--- config.mk ---
export PLATFORM = asap7
export DESIGN_NAME = if_stage
export DESIGN_NICKNAME = d
export VERILOG_FILES = /design/src/rtl/if_pkg.sv /design/src/rtl/if_stage_pc_next_sel.sv /design/src/rtl/if_stage.sv
export SDC_FILE = /design/constraint.sdc
export NUM_CORES = 1
export LEC_CHECK = 0
export ABC_CLOCK_PERIOD_IN_PS = 860
export BUFFER_PORTS_ARGS = -buffer_cell BUFx3_ASAP7_75t_R
export CAP_MARGIN = 20
export CORE_MARGIN = 2
export CORE_UTILIZATION = 55
export CORNER = TC
export CTS_BUF_LIST = BUFx8_ASAP7_75t_R
export DETAILED_ROUTE_END_ITERATION = 16
export PLACE_DENSITY = 0.83
export SYNTH_ARGS = -nofsm -noshare
export SYNTH_HDL_FRONTEND = slang
export SYNTH_SLANG_ARGS = --single-unit
--- constraint.sdc ---
# times in ps, capacitances in fF
create_clock -name clk -period 860 [get_ports clk]
set_input_delay 86 -clock clk [delete_from_list [all_inputs] [get_ports clk]]
set_output_delay 86 -clock clk [all_outputs]
set_load 1 [all_outputs]
--- src/rtl/if_pkg.sv ---
// Shared types and constants for the instruction-fetch stage: FSM states,
// IF/ID register layout, reset/bubble values and ctrl bit positions.
package if_pkg;

  typedef enum logic [1:0] {
    S_REQ  = 2'd0,
    S_HOLD = 2'd1,
    S_DROP = 2'd2
  } if_state_t;

  localparam logic [31:0] NOP      = 32'h0000_0000;
  localparam logic [31:0] RESET_PC = 32'h0040_0000;

  localparam int PCS_J   = 3;
  localparam int PCS_BR  = 2;
  localparam int PCS_JR  = 1;
  localparam int PCS_SEQ = 0;

  localparam int STL_PC   = 0;
  localparam int STL_IFID = 1;

  typedef struct packed {
    logic [31:0] pc;
    logic [31:0] pc4;
    logic [31:0] instr;
    logic        valid;
  } ifid_t;

  // A bubble carries NOP with zeroed PC fields so ID never mistakes it for a real slot.
  localparam ifid_t IFID_BUBBLE = '{pc: 32'h0, pc4: 32'h0, instr: NOP, valid: 1'b0};

endpackage

--- src/rtl/if_stage_pc_next_sel.sv ---
// Priority selection of the redirect PC: J/JAL > taken branch > JR > sequential.
module pc_next_sel
  import if_pkg::*;
(
  input  logic [3:0]  pc_mux_sel,
  input  logic [31:0] j_target,
  input  logic [31:0] br_target,
  input  logic [31:0] jr_target,
  input  logic [31:0] pc4,
  output logic [31:0] next_pc
);

  logic unused_seq_bit;
  assign unused_seq_bit = pc_mux_sel[PCS_SEQ];

  always_comb begin
    // Sequential select and an all-zero select both fall through to pc+4.
    next_pc = pc4;
    if (pc_mux_sel[PCS_J]) begin
      next_pc = j_target;
    end else if (pc_mux_sel[PCS_BR]) begin
      next_pc = br_target;
    end else if (pc_mux_sel[PCS_JR]) begin
      next_pc = jr_target;
    end
  end

endmodule

--- src/rtl/if_stage.sv ---
// Instruction-fetch stage with IF/ID register, one-entry skid buffer and
// redirect handling; feeds {pc, pc+4, instr, valid} to decode.
module if_stage
  import if_pkg::*;
(
  input  logic        clk,
  input  logic        rst,
  input  logic [3:0]  pc_mux_sel,
  input  logic [31:0] j_target,
  input  logic [31:0] br_target,
  input  logic [31:0] jr_target,
  input  logic        branch,
  input  logic [4:0]  stall,
  output logic        imem_req,
  output logic [31:0] imem_addr,
  input  logic        imem_ready,
  input  logic [31:0] imem_rdata,
  output logic [31:0] id_pc,
  output logic [31:0] id_pc4,
  output logic [31:0] id_instr,
  output logic        id_valid,
  output logic [1:0]  dbg_state
);

  // imem handshake: imem_req/imem_addr stay stable while in S_REQ; a word is
  // transferred in any cycle where imem_ready is high, and imem_rdata is only
  // meaningful in that cycle. The request is dropped while a word sits in the
  // skid buffer or while a stale response is being discarded.

  if_state_t   state_q, state_d;
  logic [31:0] pc_q, pc_d, pc4, target_pc;
  ifid_t       ifid_q, ifid_d;
  logic [31:0] skid_q, skid_d;
  logic        skid_vld_q, skid_vld_d;
  logic        redirect;
  logic        hold_ifid;

  logic [2:0] unused_stall_bits;
  assign unused_stall_bits = stall[4:2];

  assign pc4       = pc_q + 32'd4;
  assign redirect  = branch & ~stall[STL_PC];
  assign hold_ifid = stall[STL_IFID];

  pc_next_sel u_pc_next_sel (
    .pc_mux_sel (pc_mux_sel),
    .j_target   (j_target),
    .br_target  (br_target),
    .jr_target  (jr_target),
    .pc4        (pc4),
    .next_pc    (target_pc)
  );

  always_comb begin
    state_d    = state_q;
    pc_d       = pc_q;
    ifid_d     = ifid_q;
    skid_d     = skid_q;
    skid_vld_d = skid_vld_q;

    case (state_q)
      S_REQ: begin
        if (redirect) begin
          pc_d    = target_pc;
          ifid_d  = IFID_BUBBLE;
          state_d = imem_ready ? S_REQ : S_DROP;
        end else if (imem_ready && !hold_ifid) begin
          ifid_d = '{pc: pc_q, pc4: pc4, instr: imem_rdata, valid: 1'b1};
          pc_d   = pc4;
        end else if (imem_ready) begin
          skid_d     = imem_rdata;
          skid_vld_d = 1'b1;
          state_d    = S_HOLD;
        end else if (!hold_ifid) begin
          ifid_d = IFID_BUBBLE;
        end
      end

      S_HOLD: begin
        if (redirect) begin
          pc_d       = target_pc;
          ifid_d     = IFID_BUBBLE;
          skid_vld_d = 1'b0;
          state_d    = S_REQ;
        end else if (!hold_ifid) begin
          ifid_d     = skid_vld_q ? '{pc: pc_q, pc4: pc4, instr: skid_q, valid: 1'b1}
                                  : IFID_BUBBLE;
          pc_d       = pc4;
          skid_vld_d = 1'b0;
          state_d    = S_REQ;
        end
      end

      S_DROP: begin
        // The in-flight word belongs to the old PC; a further redirect only
        // retargets the PC, the pending response must still be swallowed.
        if (redirect) begin
          pc_d   = target_pc;
          ifid_d = IFID_BUBBLE;
        end else if (!hold_ifid) begin
          ifid_d = IFID_BUBBLE;
        end
        if (imem_ready) begin
          state_d = S_REQ;
        end
      end

      default: begin
        state_d = S_REQ;
      end
    endcase
  end

  always_ff @(posedge clk or posedge rst) begin
    if (rst) begin
      state_q    <= S_REQ;
      pc_q       <= RESET_PC;
      ifid_q     <= IFID_BUBBLE;
      skid_q     <= '0;
      skid_vld_q <= 1'b0;
    end else begin
      state_q    <= state_d;
      pc_q       <= pc_d;
      ifid_q     <= ifid_d;
      skid_q     <= skid_d;
      skid_vld_q <= skid_vld_d;
    end
  end

  assign imem_req  = (state_q == S_REQ);
  assign imem_addr = pc_q;
  assign id_pc     = ifid_q.pc;
  assign id_pc4    = ifid_q.pc4;
  assign id_instr  = ifid_q.instr;
  assign id_valid  = ifid_q.valid;
  assign dbg_state = state_q;

endmodule

# [Word-level counts from Yosys, hierarchy flattened]
# Cells that the tools add are included.
[word_totals] register_bits=164 output_inout_bits=132
[classes] n_reduce_logical=10 eq_ne=12 n_mux=32 addsub=1 n_bitwise=4
[op_table] cell="2-to-1 mux 97 bit" count=8
[op_table] cell="one-hot mux 97 bit (3 select lines)" count=1
[op_table] cell="2-to-1 mux 32 bit" count=8
[op_table] cell="one-hot mux 32 bit (3 select lines)" count=1
[op_table] cell="adder 32 x 3 -> 32 bit, second input constant" count=1
[op_table] cell="2-to-1 mux 2 bit" count=7
[op_table] cell="AND reduction 4 bit" count=3
[op_table] cell="inequality test 2 bit, second input constant" count=4
[op_table] cell="inequality test 3 x 1 -> 1 bit, second input constant" count=2
[op_table] cell="inequality test 3 bit, second input constant" count=2
[op_table] cell="one-hot mux 2 bit (3 select lines)" count=1
[op_table] cell="2-to-1 mux 1 bit" count=5
[op_table] cell="AND reduction 5 bit" count=1
[op_table] cell="inequality test 4 x 2 -> 1 bit, second input constant" count=1
[op_table] cell="inverter 1 bit" count=3
[op_table] cell="AND reduction 3 bit" count=1
[op_table] cell="nonzero test 3 bit" count=1
[op_table] cell="== test 2 x 1 -> 1 bit, second input constant" count=1
[op_table] cell="== test 2 bit, second input constant" count=1
[op_table] cell="logical NOT 2 bit" count=1
[op_table] cell="inequality test 2 x 1 -> 1 bit, second input constant" count=1
[op_table] cell="one-hot mux 1 bit (2 select lines)" count=1
[op_table] cell="nonzero test 2 bit" count=1
[op_table] cell="AND 1 bit" count=1
[op_table] cell="2 further kinds" count=2

# [Logic depth before layout (Yosys ltp)]
# Gate-level depths: netlist of the first run.
[depth] word_depth=6 ltp_mapped=9 mapped_depth_nobuf=6

# [Modules after synthesis]
# A second synthesis of the first run with hierarchy kept.
[unflattened] cells_unflattened=1054 area_unflattened_um2=142.359
[modules_own_cells] module="if_stage" area_each_um2=122.909 seq_area_each_um2=62.169 n_inst=1 cells_each=842
[modules_own_cells] module="pc_next_sel" area_each_um2=19.450 seq_area_each_um2=0.000 n_inst=1 cells_each=212

# [Worst setup path after synthesis of the first run]
# Ideal clock, no wire load.
[synth_path] path_type="reg-to-reg" from="register pc_q[4] (netlist: imem_addr[4])" to="register pc_q[17] (netlist: imem_addr[17])" arrival_ps=326.3 period_less_slack_ps=352.6 setup_time_ps=26.2 path_buffers=1 path_stages_with_launch=8 slack_ps=507.4 required_time_ps=833.8 path_cell_list="DFFASRHQNx1 OR5x1 OR5x1 BUFx3 OR4x1 XNOR2x1 OA211x2 AOI21x1"
[synth_via] elab_chain_len=6
[synth_lines] element="start, declared" line="if_stage.sv:31" source="logic [31:0] pc_q, pc_d, pc4, target_pc;"
[synth_lines] element="start signal, assigned" line="if_stage.sv:123" source="pc_q <= pc_d;"
[synth_lines] element="adder 32 x 3 -> 32 bit *" line="if_stage.sv:41" source="assign pc4 = pc_q + 32'd4;"
[synth_lines] element="2-to-1 mux 32 bit" line="if_stage_pc_next_sel.sv:23" source="end else if (pc_mux_sel[PCS_JR]) begin"
[synth_lines] element="2-to-1 mux 32 bit" line="if_stage_pc_next_sel.sv:21" source="end else if (pc_mux_sel[PCS_BR]) begin"
[synth_lines] element="2-to-1 mux 32 bit" line="if_stage_pc_next_sel.sv:19" source="if (pc_mux_sel[PCS_J]) begin"
[synth_lines] element="2-to-1 mux 32 bit (on tied branches)" line="if_stage.sv:97, if_stage.sv:63, if_stage.sv:80"
[synth_lines] element="one-hot mux 32 bit (3 select lines) *" line="if_stage.sv:61" source="case (state_q)"
# Mark *: on every way between the ends. The rest lies on a longest branch, timed or not. The select of a mux whose other input is x is not followed.
# A chain may end at the register's enable or synchronous reset.

# [Worst setup path in the final report of the first run]
[layout_path] from="register state_q[1] (netlist: dbg_state[1])" to="register ifid_q, in the netlist id_pc4[5]"
[layout_via] elab_chain_len=3
[layout_lines] element="start, declared" line="if_stage.sv:30" source="if_state_t state_q, state_d;"
[layout_lines] element="start signal, assigned" line="if_stage.sv:122" source="state_q <= state_d;"
[layout_lines] element="== test 2 x 1 -> 1 bit (tied with other cells)" line="if_stage.sv:61"
[layout_lines] element="inequality test 3 bit (no line) (tied with other cells)"
[layout_lines] element="AND reduction 3 bit (no line)"
[layout_lines] element="end signal, assigned" line="if_stage.sv:124" source="ifid_q <= ifid_d;"
[layout_lines] element="end, declared" line="if_stage.sv:32" source="ifid_t ifid_q, ifid_d;"
# Parallel ways exist; a longest one is shown, timed or not.

==> flow_summary.ini, run 1 <==
[route]
drt-total-wl_um = 3910
wl_per_cell_um = 2.63
initialDrtViolationCount = 484
post-route-drc-count = 0
wl_m3_um = 1840
vias = 11500
wl_m2_um = 1200
ant_nets = 0
dr.pass1.iters = 4
via_per_inst = 7.75
wl_m4_um = 693

[hold_path]
whs_path_depth = 2
min_from = imem_rdata[25]
worstHoldPathType = input pin to flop
hold_end = skid_q[25]

[global_routing]
grtUsageTotal_pct = 11.6
grt_remaining_overflow = 0
grt_pass1_wl_um = 5790
grt_pass1_vias = 9960
grt_max_degree = 100

[worst_setup_path]
critPathLaunchType = flop
worstSetupPathType = flop to flop
arrival_ps = 636
rr_startpoint = dbg_state[1]
r2r-end = id_pc4[5]
reg2reg_depth = 6
crit_chain = INVx1 > AOI22x1 > AND4x1 > OR2x2 > NAND2x1 > OAI22x1
worst_setup_path_end_kind = flop
critPathRequiredTime_ps = 902
critical_path.max_stage_delay_ps = 129
cp_max_fo = 41
r2r_slack_ps = 265
cp_slowest_cell = AND4x1

[clock_network]
cts-resized-gates = 0
cts_root_buf = BUFx8
cts_max_level = 4
clkSlewWorstSetupHoldPaths_ps = 22
clk_latency_ps = 66
hold_buffers = 0
cts_buffers = 17
cts_tree = built
cts.sinks = 164
cts_setup_buffers = 0
cts.path.max_buffers = 2

[placed_design]
pre_cts_ws_ps = 280
port_buffers = 268
placed_area_um2 = 166
dp_hpwl_um = 2870
routabilityCongestion = 0.576

[sta]
whs_ps = 39.1
setup_slack_ps = 265
slew_headroom_pct = 8.57
rsz0062_at_grt = no
fin_crit_sh_pct = 69.2
tns_ps = 0
fmax_mhz = 1680
tightest_slew_ps = 293
slew_viol_final = 0
setup_viol = 0
final.setup_skew_ps = 5.94
hold_violations = 0
fin_crit_ps = 595

[power]
p_per_area_mw_per_mm2 = 4120
irDropWorstVdd_mv = 1.64
totalPowerFinal_mw = 0.710
p_leak_nw = 121

[synthesis]
synth.top_cell.area_share_pct = 45.2
ys_top_cells_by_area = DFFASRHQNx1, AO22x1, INVx1
synth_flop_cell = DFFASRHQNx1
synthesis.area_um2 = 138
synth_largest_area_cell = DFFASRHQNx1
synth_cells = 986
ys_seq_area_share_pct = 45.2
ys_ff_latch = 164
avgSynthCellArea_um2 = 0.140
ys_types = 36
synthArstFlopShare_pct = 100
yosysWarningCount = 1

[layout]
n_antenna_cell = 0
area_growth_pct = 25.1
final_cell_mix = BUFx3, INVx1, DFFASRHQNx1, TIEHIx1
layout.nets = 1501
final_area_um2 = 172
drive_above_1_share_pct = 35.0
final_common_cell = BUFx3

[floorplan]
fp.dieH_um = 19.8
core_area_um2 = 247
rows = 58
start_util_pct = 55.8
die_x_um = 19.8
ios = 273
die-area_um2 = 393

[run]
drv_cap = 0

[status]
status = complete, no violations
[area by class of cell]
type	count	area, µm²
Fill cell	1317	74.8
Clock buffer	18	3.15
Timing Repair Buffer	274	24.0
Clock inverter	14	3.02
Tap cell	116	3.38
Multi-Input combinational cell	559	61.4
Sequential cell	164	62.2
Inverter	180	7.92
Tie cell	164	7.17
[metrics by stage]
stage	util [%]	instances
floorplan	-	1149
global placement	67.2	1457
detailed placement	67.2	1457
CTS	69.7	1489
global route	69.7	1489
finish	69.7	1489
[synth_stat cells, drive strengths merged (14+ instances only)]
cell type,number
INV,180
OR3,38
OR2,20
AO32,52
AO21,74
XNOR2,14
DFFASRHQN,164
AO22,75
NAND2,37
AND2,19
OA21,75
BUF,82
OAI22,22
AOI21,15
OAI21,17
OA211,39
[worst max-delay path, delay by kind of cell (launching register included)]
family                 cells  cell delay, ps
AO/OA/AOI/OAI              2             102
buffers and inverters      1              38
flip-flops                 1             101
AND/OR/NAND/NOR            3             314
[per-layer routing]
metal  track usage, %  vias to the layer above
M7                  0                        -
M2               25.4                     6251
M3               22.6                     1079
M5               3.32                        2
M1                  -                     4042
M4               5.96                      158
M6                  0                        2
[report_power, final]
group	leakage, nW	switching [mW]	internal [mW]
clock network	6.83	0.104	0.0851
logic	87.8	0.126	0.134
registers	26.7	0.0328	0.227
[worst max-delay path by stage]
stage,start,to,slack [ps],cells after the start
6_report,dbg_state[1],id_pc4[5],265,6
5_1_grt,dbg_state[1],id_pc4[5],246,6
4_1_cts,dbg_state[1],id_pc4[7],275,6
3_5_place_dp,dbg_state[1],id_pc4[7],280,6
3_3_place_gp,dbg_state[1],id_pc4[14],284,6
2_1_floorplan,rst,imem_addr[22],151,1
[logic make-up after synthesis]
kind of cell | after synthesis | share of synthesized area, %
flip-flops | 164 | 45.2
AND/OR/NAND/NOR | 152 | 9.94
buffers and inverters | 262 | 10.2
other | 1 | 0.0318
XOR/XNOR | 15 | 1.76
AO/OA/AOI/OAI | 392 | 32.9
[state kept, by name (all words and copies together), names as in the netlist]
signal,flops
id_pc,32
id_pc4,32
id_valid,1
skid_vld_q,1
imem_addr,32
skid_q,32
id_instr,32
dbg_state,2
(Power assumes the default switching activity.)
==> run 2, diff against run 1 <==
--- a/config.mk
+++ b/config.mk
@@ -5,7 +5,7 @@
 export SDC_FILE = /design/constraint.sdc
 export NUM_CORES = 1
 export LEC_CHECK = 0
-export ABC_CLOCK_PERIOD_IN_PS = 860
+export ABC_CLOCK_PERIOD_IN_PS = 615
 export BUFFER_PORTS_ARGS = -buffer_cell BUFx3_ASAP7_75t_R
 export CAP_MARGIN = 20
 export CORE_MARGIN = 2
==> constraint.sdc (replaced) <==
# times in ps, capacitances in fF
create_clock -name clk -period 615 [get_ports clk]
set_input_delay 61.5 -clock clk [delete_from_list [all_inputs] [get_ports clk]]
set_output_delay 61.5 -clock clk [all_outputs]
set_load 1 [all_outputs]
==> flow_summary.ini, run 2 (synthesized netlist as in run 1, its figures left out) <==
[status]
status = complete, no violations

[power]
clockPowerShare_pct = 26.2
power_switching_mw = 0.369
irDropWorstVdd_mv = 2.04
p_per_area_mw_per_mm2 = 5730
combPwrFrac_pct = 37.0
p_seq_share_pct = 36.9
p_leak_nw = 122
switching_share_pct = 37.4
intPower_mw = 0.619

[floorplan]
core_area_um2 = 247
die-area_um2 = 393
fp.dieH_um = 19.8
start_util_pct = 55.8
die_x_um = 19.8
ios = 273
rows = 58

[route]
dr.pass1.iters = 4
post-route-drc-count = 0
wl_m2_um = 1200
top_layer_used = M5
wl_m4_um = 708
ant_nets = 0
wl_m3_um = 1790
wl_per_cell_um = 2.62
initialDrtViolationCount = 333
vias = 11600
via_per_inst = 7.75
drt-total-wl_um = 3910

[clock_network]
cts.path.max_buffers = 2
cts_root_buf = BUFx8
cts.sinks = 164
cts-resized-gates = 0
cts_max_level = 4
cts_buffers = 17
clkSlewWorstSetupHoldPaths_ps = 21
hold_buffers = 0
clk_latency_ps = 67
cts_setup_buffers = 0
cts_tree = built

[placed_design]
dp_hpwl_um = 2910
routabilityCongestion = 0.576
dp.cells = 1461
port_buffers = 268

[global_routing]
grt_max_degree = 91
grt_pass1_wl_um = 5800
grtUsageTotal_pct = 11.7
grt_remaining_overflow = 0
grt_pass1_vias = 10000

[hold_path]
worstHoldPathType = input pin to flop

[worst_setup_path]
crit_chain = INVx1 > AOI22x1 > AND4x1 > OR2x2 > NAND2x1 > OAI22x1
worstSetupPathType = flop to flop
arrival_ps = 522
critPathRequiredTime_ps = 659
rr_startpoint = dbg_state[1]
cp_slowest_cell = DFFASRHQNx1
critical_path.max_stage_delay_ps = 101
worst_setup_path_end_kind = flop
r2r-end = id_pc4[14]
cp_max_fo = 41
critPathLaunchType = flop
cp-startpoint = dbg_state[1]
crit_end = id_pc4[14]
r2r_slack_ps = 137
reg2reg_depth = 6

[layout]
layout.nets = 1505
final_cell_mix = BUFx3, INVx1, DFFASRHQNx1, TIEHIx1
area_growth_pct = 25.2
fin_cells = 1493
final_common_cell = BUFx3
drive_above_1_share_pct = 35.2
n_antenna_cell = 0

[sta]
fin_crit_sh_pct = 77.8
tightest_slew_ps = 279
slew_headroom_pct = 12.8
fmax_mhz = 2090
setup_viol = 0
fin_crit_ps = 478
final.setup_skew_ps = 6.55
tns_ps = 0
hold_violations = 0
slew_viol_final = 0
rsz0062_at_grt = no

[run]
drv_cap = 0
-- run 2: layer usage --
layer	up-vias	track usage (%)
M3	1160	22.0
M5	0	4.00
M7	-	0
M2	6197	25.6
M1	4050	-
M4	166	6.03
M6	0	0
-- run 2: worst min path at each step --
stage | slack, ps | end | cells past startpoint | from
after global placement | 57 | id_pc4[10] | 1 | id_pc4[10]
after floorplan | 55 | id_pc4[19] | 1 | id_pc4[19]
after CTS | 15 | skid_q[20] | 2 | imem_rdata[20]
final | 16 | skid_q[22] | 2 | imem_rdata[22]
after detailed placement | 57 | id_pc4[5] | 1 | id_pc4[5]
after global routing | 12 | skid_q[24] | 2 | imem_rdata[24]
-- run 2: cell type report --
class	count	area [µm²]
flip-flops and latches	164	62.2
clock buffers	17	2.97
clock inverters	15	3.05
multi-input cells	559	61.4
well taps	116	3.38
fillers	1314	74.5
repair buffers	278	24.4
inverters	180	7.92
tie cells	164	7.17
-- run 2: worst max-delay path: cells and delay by family (launching register included) --
| kind | cells | cell delay (ps) |
|---|---|---|
| AO/OA/AOI/OAI | 2 | 102 |
| flip-flops | 1 | 101 |
| buffers and inverters | 1 | 39 |
| AND/OR/NAND/NOR | 3 | 201 |
-- run 2: metrics by stage --
stage	utilization [%]	cell area [µm²]	total power, mW	hold WS (ps)	worst slack, ps
after floorplan	-	145	0.614	55.0	241
after global placement	67.4	166	0.728	57.0	156
after detailed placement	67.4	166	0.734	56.8	150
after CTS	69.8	172	0.986	14.6	145
after global routing	69.8	172	1.02	12.1	119
final	69.8	172	0.988	16.5	137
-- run 2: power groups by stage --
stage	Clock (mW)	Combinational (mW)	Sequential, mW
3_5_place_dp	0	0.363	0.370
6_report	0.259	0.365	0.364
4_1_cts	0.258	0.365	0.364
5_1_grt	0.268	0.382	0.367
2_1_floorplan	0	0.256	0.358
3_3_place_gp	0	0.360	0.369
==> run 3, diff against run 2 <==
--- a/config.mk
+++ b/config.mk
@@ -5,7 +5,8 @@
 export SDC_FILE = /design/constraint.sdc
 export NUM_CORES = 1
 export LEC_CHECK = 0
-export ABC_CLOCK_PERIOD_IN_PS = 615
+export ABC_AREA = 1
+export ABC_CLOCK_PERIOD_IN_PS = 495
 export BUFFER_PORTS_ARGS = -buffer_cell BUFx3_ASAP7_75t_R
 export CAP_MARGIN = 20
 export CORE_MARGIN = 2
@@ -13,7 +14,7 @@
 export CORNER = TC
 export CTS_BUF_LIST = BUFx8_ASAP7_75t_R
 export DETAILED_ROUTE_END_ITERATION = 16
-export PLACE_DENSITY = 0.83
+export PLACE_DENSITY = 0.81
 export SYNTH_ARGS = -nofsm -noshare
 export SYNTH_HDL_FRONTEND = slang
 export SYNTH_SLANG_ARGS = --single-unit
==> constraint.sdc (replaced) <==
# times in ps, capacitances in fF
create_clock -name clk -period 495 [get_ports clk]
set_input_delay 49.5 -clock clk [delete_from_list [all_inputs] [get_ports clk]]
set_output_delay 49.5 -clock clk [all_outputs]
set_load 1 [all_outputs]
==> flow_summary.ini, run 3 <==
[status]
status = complete, no violations

[worst_setup_path]
cp_max_fo = 40
critPathLaunchType = flop
arrival_ps = 440
worst_setup_path_end_kind = flop
critPathRequiredTime_ps = 541
worstSetupPathType = flop to flop

[route]
post-route-drc-count = 0
ant_nets = 0
dr.pass1.iters = 4
drt-total-wl_um = 4490
wl_per_cell_um = 2.55
initialDrtViolationCount = 318
vias = 13400
via_per_inst = 7.60

[sta]
tns_ps = 0
fmax_mhz = 2540
setup_viol = 0
slew_headroom_pct = 7.06
rsz0062_at_grt = no
hold_violations = 0
setup_slack_ps = 101
fin_crit_ps = 394
tightest_slew_ps = 297
final.setup_skew_ps = 6.50
slew_viol_final = 0
fin_crit_sh_pct = 79.6
whs_ps = 3.59

[placed_design]
port_buffers = 268
dp_hpwl_um = 3370
pre_cts_ws_ps = 90.9
placed_area_um2 = 190
dp.cells = 1718
routabilityCongestion = 0.602

[global_routing]
grtUsageTotal_pct = 11.8
grt_pass1_vias = 11700
grt_max_degree = 123
grt_remaining_overflow = 0
grt_pass1_wl_um = 6740

[synthesis]
synth_largest_area_cell = DFFASRHQNx1
synth.top_cell.area_share_pct = 38.5
synthesis.area_um2 = 161
synth.most_common_cell = INVx1
ys_types = 37
synthArstFlopShare_pct = 100
yosysWarningCount = 1
ys_seq_area_share_pct = 38.5
synth_cells = 1235
avgSynthCellArea_um2 = 0.131
synth_common_cells = INVx1, DFFASRHQNx1, AO21x1, NOR2x1, NAND2x1
ys_ff_latch = 164
synth_flop_cell = DFFASRHQNx1
ys_top_cells_by_area = DFFASRHQNx1, AO21x1, INVx1

[layout]
drive_above_1_share_pct = 30.4
final_area_um2 = 196
final_cell_mix = BUFx3, INVx1, DFFASRHQNx1, TIEHIx1, AO21x1
area_growth_pct = 21.6
fillers = 1537
fin_util_pct = 68.7
n_antenna_cell = 0
fin_cells = 1760
layout.nets = 1764
final_common_cell = BUFx3

[run]
drv_cap = 0

[power]
irDropWorstVdd_mv = 2.77
p_per_area_mw_per_mm2 = 7880
totalPowerFinal_mw = 1.55
p_leak_nw = 137

[clock_network]
cts_tree = built
cts-resized-gates = 0
cts.sinks = 164
cts_buffers = 17
cts_max_level = 4
cts.path.max_buffers = 2
cts_root_buf = BUFx8
clkSlewWorstSetupHoldPaths_ps = 20
clk_latency_ps = 67
cts_setup_buffers = 0
hold_buffers = 5

[floorplan]
core_area_um2 = 286
die_x_um = 21.1
start_util_pct = 56.5
die-area_um2 = 447
fp.dieH_um = 21.1
ios = 273
rows = 62

[hold_path]
worstHoldPathType = input pin to flop
run 3: final timing paths:
path                                      from      endpoint  slack (ps)  depth (start not counted)
worst max-delay path              dbg_state[0]  id_instr[10]         101                          8
worst min-delay path            imem_rdata[18]    skid_q[18]           4                          2
worst max register to register    dbg_state[0]  id_instr[10]         101                          8
worst min register to register       id_pc4[8]     id_pc4[8]          63                          1
max in group asynchronous                  rst    id_pc4[14]         312                          4
min in group asynchronous                  rst     id_pc[17]          16                          3
run 3: cell families after synthesis:
group,Yosys count,share of synthesized area [%]
DFF,164,38.5
AOI/OAI and AO/OA,485,34.4
xor gates and xnor gates,15,1.49
buffers and inverters,300,10.3
and+or+nand+nor,270,15.3
other,1,0.0271
run 3: worst max-delay path, cell delays in order (launching register included):
cell	delay, ps
DFFASRHQNx1	75
AND2x4	26
AND2x2	22
AND3x2	33
NOR2x2	40
INVx3	17
AO21x1	45
BUFx3	64
AO22x2	36
run 3: layout make-up:
class                   count  area [µm²]  share of cell area (%)
tie cells                 164        7.17                    3.65
multi-input cells         770        82.6                    42.1
inverters                 211        9.37                    4.77
clock buffers              18        3.15                    1.60
clock inverters            14        2.46                    1.25
well taps                 124        3.62                    1.84
repair buffers            295        25.8                    13.1
flip-flops and latches    164        62.2                    31.7
run 3: power by group:
| part | total [mW] | internal [mW] | switching (mW) |
|---|---|---|---|
| clock network | 0.309 | 0.141 | 0.168 |
| registers | 0.516 | 0.430 | 0.0860 |
| logic | 0.723 | 0.328 | 0.396 |
| total | 1.55 | 0.899 | 0.649 |
run 3: layer usage:
| metal | track usage [%] | up-vias | routed length [µm] |
|---|---|---|---|
| M3 | 21.7 | 1199 | 2030 |
| M2 | 26.9 | 7211 | 1510 |
| M1 | - | 4783 | - |
| M4 | 6.06 | 175 | 774 |
| M5 | 3.31 | 4 | 167 |
| M6 | 0 | 2 | 3 |
| M7 | 0 | - | 0 |
